[src/rtl/fwd_source_pipe_pkg.sv]
// Shared types and constants for the EX/MEM and MEM/WB forwarding-source pipeline.
// Also holds the operand-select encoding consumed by the downstream forwarding unit.
package fwd_source_pipe_pkg;

  localparam int XLEN_DEFAULT = 32;
  localparam int REG_ADDR_W   = 5;
  localparam logic [REG_ADDR_W-1:0] REG_X0 = '0;

  typedef enum logic [1:0] {
    FWD_NONE  = 2'b00,
    FWD_EXMEM = 2'b01,
    FWD_MEMWB = 2'b10
  } fwd_sel_e;

  // The younger EX/MEM producer wins over MEM/WB; x0 is never forwarded.
  function automatic fwd_sel_e fwd_select(
    input logic [REG_ADDR_W-1:0] rs,
    input logic                  exmem_regwrite,
    input logic [REG_ADDR_W-1:0] exmem_rd,
    input logic                  memwb_regwrite,
    input logic [REG_ADDR_W-1:0] memwb_rd
  );
    fwd_sel_e sel;
    sel = FWD_NONE;
    if (rs != REG_X0) begin
      if (exmem_regwrite && (exmem_rd == rs)) begin
        sel = FWD_EXMEM;
      end else if (memwb_regwrite && (memwb_rd == rs)) begin
        sel = FWD_MEMWB;
      end
    end
    return sel;
  endfunction

endpackage

[src/rtl/fwd_source_pipe_if.sv]
// EX-stage offer, load response, forwarding sources and register-file write port.
// The pipeline is the slave side; whoever feeds EX and the memory is the master.
interface fwd_source_pipe_if
  import fwd_source_pipe_pkg::*;
#(
  parameter int XLEN = XLEN_DEFAULT
) ();

  logic                  ex_valid;
  logic                  ex_regwrite;
  logic                  ex_memread;
  logic [REG_ADDR_W-1:0] ex_rd;
  logic [XLEN-1:0]       ex_result;
  logic                  ex_flush;
  logic                  ex_ready;
  logic                  mem_rsp_valid;
  logic [XLEN-1:0]       mem_rsp_data;
  logic                  exmem_regwrite;
  logic [REG_ADDR_W-1:0] exmem_rd;
  logic [XLEN-1:0]       exmem_result;
  logic                  memwb_regwrite;
  logic [REG_ADDR_W-1:0] memwb_rd;
  logic [XLEN-1:0]       memwb_result;
  logic                  rf_we;
  logic [REG_ADDR_W-1:0] rf_waddr;
  logic [XLEN-1:0]       rf_wdata;
  logic                  rsp_err;

  modport master (
    output ex_valid, ex_regwrite, ex_memread, ex_rd, ex_result, ex_flush,
    output mem_rsp_valid, mem_rsp_data,
    input  ex_ready, exmem_regwrite, exmem_rd, exmem_result,
    input  memwb_regwrite, memwb_rd, memwb_result,
    input  rf_we, rf_waddr, rf_wdata, rsp_err
  );

  modport slave (
    input  ex_valid, ex_regwrite, ex_memread, ex_rd, ex_result, ex_flush,
    input  mem_rsp_valid, mem_rsp_data,
    output ex_ready, exmem_regwrite, exmem_rd, exmem_result,
    output memwb_regwrite, memwb_rd, memwb_result,
    output rf_we, rf_waddr, rf_wdata, rsp_err
  );

endinterface

[src/rtl/fwd_source_pipe_slot.sv]
// One pipeline slot: valid/regwrite/rd/data register.
// Load wins over clear; with neither asserted the slot holds its contents.
module pipe_slot
  import fwd_source_pipe_pkg::*;
#(
  parameter int XLEN = XLEN_DEFAULT
) (
  input  logic                  clk,
  input  logic                  rst_n,
  input  logic                  load,
  input  logic                  clear,
  input  logic                  new_regwrite,
  input  logic [REG_ADDR_W-1:0] new_rd,
  input  logic [XLEN-1:0]       new_data,
  output logic                  valid,
  output logic                  regwrite,
  output logic [REG_ADDR_W-1:0] rd,
  output logic [XLEN-1:0]       data
);

  logic                  valid_reg;
  logic                  regwrite_reg;
  logic [REG_ADDR_W-1:0] rd_reg;
  logic [XLEN-1:0]       data_reg;

  always_ff @(posedge clk or negedge rst_n) begin
    if (!rst_n) begin
      valid_reg    <= 1'b0;
      regwrite_reg <= 1'b0;
      rd_reg       <= '0;
      data_reg     <= '0;
    end else if (load) begin
      valid_reg    <= 1'b1;
      regwrite_reg <= new_regwrite;
      rd_reg       <= new_rd;
      data_reg     <= new_data;
    end else if (clear) begin
      valid_reg    <= 1'b0;
    end
  end

  assign valid    = valid_reg;
  assign regwrite = regwrite_reg;
  assign rd       = rd_reg;
  assign data     = data_reg;

endmodule

[src/rtl/fwd_source_pipe.sv]
// EX/MEM and MEM/WB slots acting as forwarding sources, with a variable-latency
// load stall in EX/MEM and write-back driven straight from MEM/WB.
module fwd_source_pipe
  import fwd_source_pipe_pkg::*;
#(
  parameter int XLEN = XLEN_DEFAULT
) (
  input  logic               clk,
  input  logic               rst_n,
  fwd_source_pipe_if.slave   bus
);

  logic                  exmem_valid;
  logic                  exmem_rw;
  logic                  exmem_memread_reg;
  logic [REG_ADDR_W-1:0] exmem_rd;
  logic [XLEN-1:0]       exmem_data;
  logic                  memwb_valid;
  logic                  memwb_rw;
  logic [REG_ADDR_W-1:0] memwb_rd;
  logic [XLEN-1:0]       memwb_data;
  logic                  rsp_err_reg;

  logic                  load_pending;
  logic                  capture;
  logic                  exmem_hold;
  logic                  exmem_clear;
  logic                  memwb_load;
  logic [XLEN-1:0]       memwb_new_data;

  // ex_ready depends only on registered state, never on mem_rsp_valid.
  assign load_pending   = exmem_valid & exmem_memread_reg;
  assign capture        = bus.ex_valid & ~load_pending & ~bus.ex_flush;
  assign exmem_hold     = load_pending & ~bus.mem_rsp_valid;
  assign exmem_clear    = ~capture & ~exmem_hold;
  assign memwb_load     = exmem_valid & (~exmem_memread_reg | bus.mem_rsp_valid);
  assign memwb_new_data = exmem_memread_reg ? bus.mem_rsp_data : exmem_data;

  pipe_slot #(.XLEN(XLEN)) u_exmem (
    .clk          (clk),
    .rst_n        (rst_n),
    .load         (capture),
    .clear        (exmem_clear),
    .new_regwrite (bus.ex_regwrite & (bus.ex_rd != REG_X0)),
    .new_rd       (bus.ex_rd),
    .new_data     (bus.ex_result),
    .valid        (exmem_valid),
    .regwrite     (exmem_rw),
    .rd           (exmem_rd),
    .data         (exmem_data)
  );

  pipe_slot #(.XLEN(XLEN)) u_memwb (
    .clk          (clk),
    .rst_n        (rst_n),
    .load         (memwb_load),
    .clear        (~memwb_load),
    .new_regwrite (exmem_rw),
    .new_rd       (exmem_rd),
    .new_data     (memwb_new_data),
    .valid        (memwb_valid),
    .regwrite     (memwb_rw),
    .rd           (memwb_rd),
    .data         (memwb_data)
  );

  always_ff @(posedge clk or negedge rst_n) begin
    if (!rst_n) begin
      exmem_memread_reg <= 1'b0;
      rsp_err_reg       <= 1'b0;
    end else begin
      if (capture) begin
        exmem_memread_reg <= bus.ex_memread;
      end else if (exmem_clear) begin
        exmem_memread_reg <= 1'b0;
      end
      // A response with nothing outstanding is a protocol error; it latches until reset.
      if (bus.mem_rsp_valid && !load_pending) begin
        rsp_err_reg <= 1'b1;
      end
    end
  end

  assign bus.ex_ready       = ~load_pending;
  assign bus.exmem_regwrite = exmem_valid & exmem_rw & ~exmem_memread_reg;
  assign bus.exmem_rd       = exmem_rd;
  assign bus.exmem_result   = exmem_data;
  assign bus.memwb_regwrite = memwb_valid & memwb_rw;
  assign bus.memwb_rd       = memwb_rd;
  assign bus.memwb_result   = memwb_data;
  assign bus.rf_we          = memwb_valid & memwb_rw;
  assign bus.rf_waddr       = memwb_rd;
  assign bus.rf_wdata       = memwb_data;
  assign bus.rsp_err        = rsp_err_reg;

endmodule

[src/flat_wrapper.sv]
// flat-port wrapper written by rule: the top's interface ports become plain ports
module fwd_source_pipe_flat import fwd_source_pipe_pkg::*;
#(
  parameter int XLEN = XLEN_DEFAULT
)
  (clk, rst_n, bus_ex_valid, bus_ex_regwrite, bus_ex_memread, bus_ex_rd, bus_ex_result, bus_ex_flush, bus_mem_rsp_valid, bus_mem_rsp_data, bus_ex_ready, bus_exmem_regwrite, bus_exmem_rd, bus_exmem_result, bus_memwb_regwrite, bus_memwb_rd, bus_memwb_result, bus_rf_we, bus_rf_waddr, bus_rf_wdata, bus_rsp_err);
  fwd_source_pipe_if #(.XLEN(XLEN)) bus_i ();
  input  logic clk;
  input  logic rst_n;
  input wire logic [$bits(bus_i.ex_valid)-1:0] bus_ex_valid;
  input wire logic [$bits(bus_i.ex_regwrite)-1:0] bus_ex_regwrite;
  input wire logic [$bits(bus_i.ex_memread)-1:0] bus_ex_memread;
  input wire logic [$bits(bus_i.ex_rd)-1:0] bus_ex_rd;
  input wire logic [$bits(bus_i.ex_result)-1:0] bus_ex_result;
  input wire logic [$bits(bus_i.ex_flush)-1:0] bus_ex_flush;
  input wire logic [$bits(bus_i.mem_rsp_valid)-1:0] bus_mem_rsp_valid;
  input wire logic [$bits(bus_i.mem_rsp_data)-1:0] bus_mem_rsp_data;
  output wire logic [$bits(bus_i.ex_ready)-1:0] bus_ex_ready;
  output wire logic [$bits(bus_i.exmem_regwrite)-1:0] bus_exmem_regwrite;
  output wire logic [$bits(bus_i.exmem_rd)-1:0] bus_exmem_rd;
  output wire logic [$bits(bus_i.exmem_result)-1:0] bus_exmem_result;
  output wire logic [$bits(bus_i.memwb_regwrite)-1:0] bus_memwb_regwrite;
  output wire logic [$bits(bus_i.memwb_rd)-1:0] bus_memwb_rd;
  output wire logic [$bits(bus_i.memwb_result)-1:0] bus_memwb_result;
  output wire logic [$bits(bus_i.rf_we)-1:0] bus_rf_we;
  output wire logic [$bits(bus_i.rf_waddr)-1:0] bus_rf_waddr;
  output wire logic [$bits(bus_i.rf_wdata)-1:0] bus_rf_wdata;
  output wire logic [$bits(bus_i.rsp_err)-1:0] bus_rsp_err;
  assign bus_i.ex_valid = bus_ex_valid;
  assign bus_i.ex_regwrite = bus_ex_regwrite;
  assign bus_i.ex_memread = bus_ex_memread;
  assign bus_i.ex_rd = bus_ex_rd;
  assign bus_i.ex_result = bus_ex_result;
  assign bus_i.ex_flush = bus_ex_flush;
  assign bus_i.mem_rsp_valid = bus_mem_rsp_valid;
  assign bus_i.mem_rsp_data = bus_mem_rsp_data;
  assign bus_ex_ready = bus_i.ex_ready;
  assign bus_exmem_regwrite = bus_i.exmem_regwrite;
  assign bus_exmem_rd = bus_i.exmem_rd;
  assign bus_exmem_result = bus_i.exmem_result;
  assign bus_memwb_regwrite = bus_i.memwb_regwrite;
  assign bus_memwb_rd = bus_i.memwb_rd;
  assign bus_memwb_result = bus_i.memwb_result;
  assign bus_rf_we = bus_i.rf_we;
  assign bus_rf_waddr = bus_i.rf_waddr;
  assign bus_rf_wdata = bus_i.rf_wdata;
  assign bus_rsp_err = bus_i.rsp_err;
  fwd_source_pipe #(.XLEN(XLEN)) u_core (.clk(clk), .rst_n(rst_n), .bus(bus_i));
endmodule
[config.mk]
export PLATFORM = ihp-sg13g2
export DESIGN_NAME = fwd_source_pipe_flat
export DESIGN_NICKNAME = d
export VERILOG_FILES = /design/src/rtl/fwd_source_pipe_pkg.sv /design/src/rtl/fwd_source_pipe_if.sv /design/src/rtl/fwd_source_pipe_slot.sv /design/src/rtl/fwd_source_pipe.sv /design/src/flat_wrapper.sv
export SDC_FILE = /design/constraint.sdc
export NUM_CORES = 1
export LEC_CHECK = 0
export BUFFER_PORTS_ARGS = -buffer_cell sg13g2_buf_2
export CAP_MARGIN = 10
export CORE_MARGIN = 18
export CORE_UTILIZATION = 35
export DETAILED_ROUTE_END_ITERATION = 6
export SLEW_MARGIN = 20
export SYNTH_ARGS = -nofsm -noshare
export SYNTH_HDL_FRONTEND = slang
export SYNTH_HIERARCHICAL = 1
export SYNTH_SLANG_ARGS = --single-unit
[constraint.sdc]
create_clock -name clk -period 1.05 [get_ports clk]
set_clock_uncertainty 0.1 [all_clocks]
set_input_delay 0.0525 -clock clk [delete_from_list [all_inputs] [get_ports clk]]
set_output_delay 0.0525 -clock clk [all_outputs]
set_load 0.01 [all_outputs]
== Yosys cells after proc, flatten, opt, wreduce, memory -nomap -nowiden ==
Index checks and enable logic that the tools add are counted.

* Bits of input ports: 76
* Logic and storage cells: 36
* Bits in registers: 80

* Mux-type cells: 5
* Reduce and logical (&&, ||, !) cells: 4
* Bitwise gates (word level): 17

{| class="wikitable"
|+ Operators by type and width
! kind !! number
|-
| $mux W32 || 1
|-
| $and A1 B1 Y1 || 10
|-
| $not A1 Y1 || 6
|-
| $reduce_bool A5 Y1 || 1
|-
| $mux W1 || 4
|-
| $reduce_bool A2 Y1 || 1
|-
| $logic_and A1 B1 Y1 || 1
|-
| $logic_not A1 Y1 || 1
|-
| $or A1 B1 Y1 || 1
|}

== Depth between registers and ports, before layout ==
* Depth in word-level cells: 8
* Depth in mapped cells: 6
* Gate-level depth less buffers: 5

== Modules after synthesis ==
The synthesis kept the hierarchy.

{| class="wikitable"
|+ By module, submodules not included
! module !! instances !! area an instance (µm²) !! cells an instance !! sequential area each (µm²)
|-
| pipe_slot || 2 || 2,772.4 || 83 || 1,910.6
|-
| fwd_source_pipe || 1 || 1,222.9 || 92 || 98.0
|}

== Worst setup path before layout ==
Ideal clock, no wire load.

* Kind: register -> register
* From: register u_core.exmem_memread_reg
* To: register u_core.u_memwb.rd_reg[0] (netlist: u_core/u_memwb/rd[0])
* Required time: 0.828 ns
* Path slack: -0.008 ns
* Path buffers: 3
* Arrival time: 0.836 ns
* Clock period less this slack: 1.058 ns
* Stages on the path, launching flop included: 7
* Cell sequence: dfrbpq_1 -> buf_16 -> nand2b_1 -> and2_1 -> buf_16 -> buf_16 -> mux2_1

* Word-level cells in the longest chain between the ends: 3

{| class="wikitable"
|+ Ends and longest elaborated chain
! element !! RTL line !! RTL
|-
| start: declaration || fwd_source_pipe.sv:15 || <nowiki>logic exmem_memread_reg;</nowiki>
|-
| start signal: assignment || fwd_source_pipe.sv:73 || <nowiki>exmem_memread_reg <= bus.ex_memread;</nowiki>
|-
| $not A1 Y1 || fwd_source_pipe.sv:36 || <nowiki>assign memwb_load = exmem_valid & (~exmem_memread_reg | bus.mem_rsp_valid);</nowiki>
|-
| $or A1 B1 Y1 || fwd_source_pipe.sv:36 ||
|-
| $and A1 B1 Y1 || fwd_source_pipe.sv:36 ||
|-
| net u_core.memwb_load || fwd_source_pipe.sv:28 || <nowiki>logic memwb_load;</nowiki>
|-
| end signal: assignment || fwd_source_pipe_slot.sv:35 || <nowiki>rd_reg <= new_rd;</nowiki>
|-
| end: declaration || fwd_source_pipe_slot.sv:23 || <nowiki>logic [REG_ADDR_W-1:0] rd_reg;</nowiki>
|}

The timed path passes the listed nets, and every way through them passes these cells.
A chain may end at the register's enable or synchronous reset.

== Worst setup path in the final report ==
* From: register u_core.u_exmem.valid_reg (netlist: u_core/u_exmem/valid)
* To: register u_core.u_exmem.data_reg[4] (netlist: u_core/u_exmem/data[4])

* Word-level cells in the longest chain between the ends: 4

{| class="wikitable"
|+ Ends and longest elaborated chain
! element !! RTL line !! RTL
|-
| start: declaration || fwd_source_pipe_slot.sv:21 || <nowiki>logic valid_reg;</nowiki>
|-
| start signal: assignment || fwd_source_pipe_slot.sv:28 || <nowiki>valid_reg <= 1'b0;</nowiki>
|-
| start signal: assignment || fwd_source_pipe_slot.sv:33 || <nowiki>valid_reg <= 1'b1;</nowiki>
|-
| start signal: assignment || fwd_source_pipe_slot.sv:38 || <nowiki>valid_reg <= 1'b0;</nowiki>
|-
| $and A1 B1 Y1 || fwd_source_pipe.sv:32 || <nowiki>assign load_pending = exmem_valid & exmem_memread_reg;</nowiki>
|-
| $not A1 Y1 || fwd_source_pipe.sv:33 || <nowiki>assign capture = bus.ex_valid & ~load_pending & ~bus.ex_flush;</nowiki>
|-
| $and A1 B1 Y1 (2 in series) || fwd_source_pipe.sv:33 ||
|-
| net u_core.capture || fwd_source_pipe.sv:25 || <nowiki>logic capture;</nowiki>
|-
| end signal: assignment || fwd_source_pipe_slot.sv:36 || <nowiki>data_reg <= new_data;</nowiki>
|-
| end: declaration || fwd_source_pipe_slot.sv:24 || <nowiki>logic [XLEN-1:0] data_reg;</nowiki>
|}

The timed path passes the listed nets, and every way through them passes these cells.

==> flow_summary.json <==
{
  "status": "finished with violations",
  "violations": "fanout limit",
  "num_antenna_cells": 0,
  "netlist_area_um2": 6770,
  "endpoint_kind": "flip-flop",
  "portBuffers": 191,
  "startpoint_type": "flip-flop",
  "cpPeakStageDelay_ns": 0.19,
  "track_usage": 0.0705,
  "start_util": 0.359,
  "grt_first_pass_wirelength_um": 23500,
  "fillers": 930,
  "ir_worst_vdd_uv": 20600,
  "total_power_uw": 10700,
  "die_w_um": 175,
  "rsz0062_at_grt": "no",
  "drive_gt1_frac": 0.484,
  "final_cell_mix": "buf_2, mux2_1, dfrbpq_1",
  "synth_top_cell_by_area": "dfrbpq_1",
  "hpwl_um": 11800,
  "synthCells": 258,
  "worst_slew_pin_slew_ns": 0.233,
  "routabilityCongestion": 0.569,
  "setup_viol": 0,
  "firstDrtPassIters": 4,
  "power_density_nw_per_um2": 1040,
  "root_buffer": "buf_8",
  "cp.required_ns": 1.14,
  "slew_headroom": 0.907,
  "finalSetupTns_ns": 0,
  "clock_latency_ns": 0.29,
  "io_pins": 192,
  "hp-class": "in2reg",
  "period_needed_ns": 1.03,
  "clock_path_buffers": 2,
  "slew_violations": 0,
  "ys_ff_latch": 80,
  "cts.clk_slew.worst_paths_ns": 0.03,
  "cts_tree": "built",
  "crit_fanout": 5,
  "antenna_found_initial": 0,
  "grt_pass1_vias": 3092,
  "multi_input_area_um2": 2170,
  "maxCapViolCount": 0,
  "dp.cells": 439,
  "postLayoutCoreUtil": 0.549,
  "seq_area_frac_synth": 0.579,
  "cts_buffers": 17,
  "cts.sinks": 80,
  "arrival_ns": 1.12,
  "ys_types": 16,
  "worstPathCellList": "nand2_2 > and2_2 > buf_8 > buf_16 > buf_1 > mux2_1",
  "synth_nets": 334,
  "num-nets-final": 609,
  "die_h_um": 175,
  "synth_area_leaders": "dfrbpq_1, mux2_1, mux2_2",
  "drt-vias-per-instance": 5.17,
  "hold_viol": 0,
  "htreeDepth": 4,
  "core_area_um2": 18900,
  "leakage_uw": 0.652,
  "syn_to_final_growth_pct": 53.2,
  "crit_buf_inv": 3,
  "finalWirelength_um": 15900,
  "first_iter_violations": 92,
  "vias": 2743,
  "ff_latch_area_um2": 3920,
  "nWellTaps": 0,
  "postRouteAntennaNets": 0,
  "critPathSlowestCell": "dfrbpq_2",
  "critPathKind": "reg2reg",
  "drc": 0,
  "postLayoutCellArea_um2": 10400,
  "avgRoutedWirePerCell_um": 30.0,
  "layout_commonest_cell": "buf_2",
  "final_cells": 531,
  "grt_max_degree": 17,
  "synth_warnings": 6,
  "overflow": 0,
  "drv_fanout": 1,
  "cp_top_family": "buffers and inverters",
  "fin_crit_sh": 0.986,
  "synth_top_area_frac": 0.579,
  "fmax_mhz": 966,
  "die_area_um2": 30600,
  "syn_avg_cell_area_um2": 26.2,
  "placed_area_um2": 8360,
  "row_count": 36
}
==> area by class of cell <==
| type | instances | area share |
|---|---|---|
| inverter | 3 | 0.00157 |
| clock buffer | 17 | 0.0723 |
| multi-input combinational | 125 | 0.209 |
| sequential | 80 | 0.378 |
| timing repair buffer | 306 | 0.339 |
==> per-layer routing <==
layer,routed length (µm),track usage,part of all wire,vias to the layer above
Metal1,-,-,-,1473
Metal4,149,0,0.0093,0
Metal5,0,0,0,-
Metal2,8900,0.181,0.56,1239
Metal3,6890,0.109,0.43,31
==> repair_timing <==
item,4_1_cts,5_1_grt
hold endpoints to repair,73,3
resized for setup,2,3
setup endpoints to repair,1,9
hold buffers,72,1
setup buffers,0,3
==> worst reg2reg max path, stage by stage, from the launching register on <==
cell and delay [ns]:
dfrbpq_2 0.19, nand2_2 0.05, and2_2 0.14, buf_8 0.10
buf_16 0.07, buf_1 0.09, mux2_1 0.17
==> final timing paths <==
path	end	slack [ns]	cells after the start	from
worst min-delay path	u_core/u_exmem/valid$_DFFE_PN0P_	0.07	5	bus_ex_flush
worst max-delay path	u_core/u_exmem/data[4]$_DFFE_PN0P_	0.02	6	u_core/u_exmem/valid$_DFFE_PN0P_
min in group asynchronous	u_core/u_memwb/data[15]$_DFFE_PN0P_	0.37	3	rst_n
worst min register to register	u_core/bus.rsp_err$_DFFE_PN0P_	0.20	1	u_core/bus.rsp_err$_DFFE_PN0P_
max in group asynchronous	u_core/u_exmem/data[25]$_DFFE_PN0P_	0.10	5	rst_n
worst max register to register	u_core/u_exmem/data[4]$_DFFE_PN0P_	0.02	6	u_core/u_exmem/valid$_DFFE_PN0P_
==> power by group <==
group | switching, µW | total, µW | internal, µW
Clock | 975 | 3250 | 2280
Sequential | 331 | 5300 | 4970
Combinational | 842 | 2200 | 1360
Total | 2150 | 10700 | 8600
==> synth_stat cells <==
master,n
and2_2,1
nand2_1,1
nand2_2,1
nor2_1,3
mux2_2,21
buf_16,5
buf_1,38
mux2_1,87
nor2b_1,1
a21o_1,4
dfrbpq_1,80
buf_8,7
nor4_1,1
and2_1,3
inv_1,3
nand2b_1,2
==> logic make-up after synthesis <==
family	share of synthesized area
muxes	0.295
DFF	0.579
buffers and inverters	0.101
and+or+nand+nor	0.0172
AOI/OAI and AO/OA	0.00751
==> through the flow <==
stage               worst slack, ns  hold slack (ns)
detailed placement           0.0288            0.142
finish                       0.0151           0.0694
CTS                         0.00420           0.0168
global route                 0.0109           0.0642
global placement             0.0443            0.142
floorplan                    0.0157           0.0495
(Power assumes the default switching activity.)
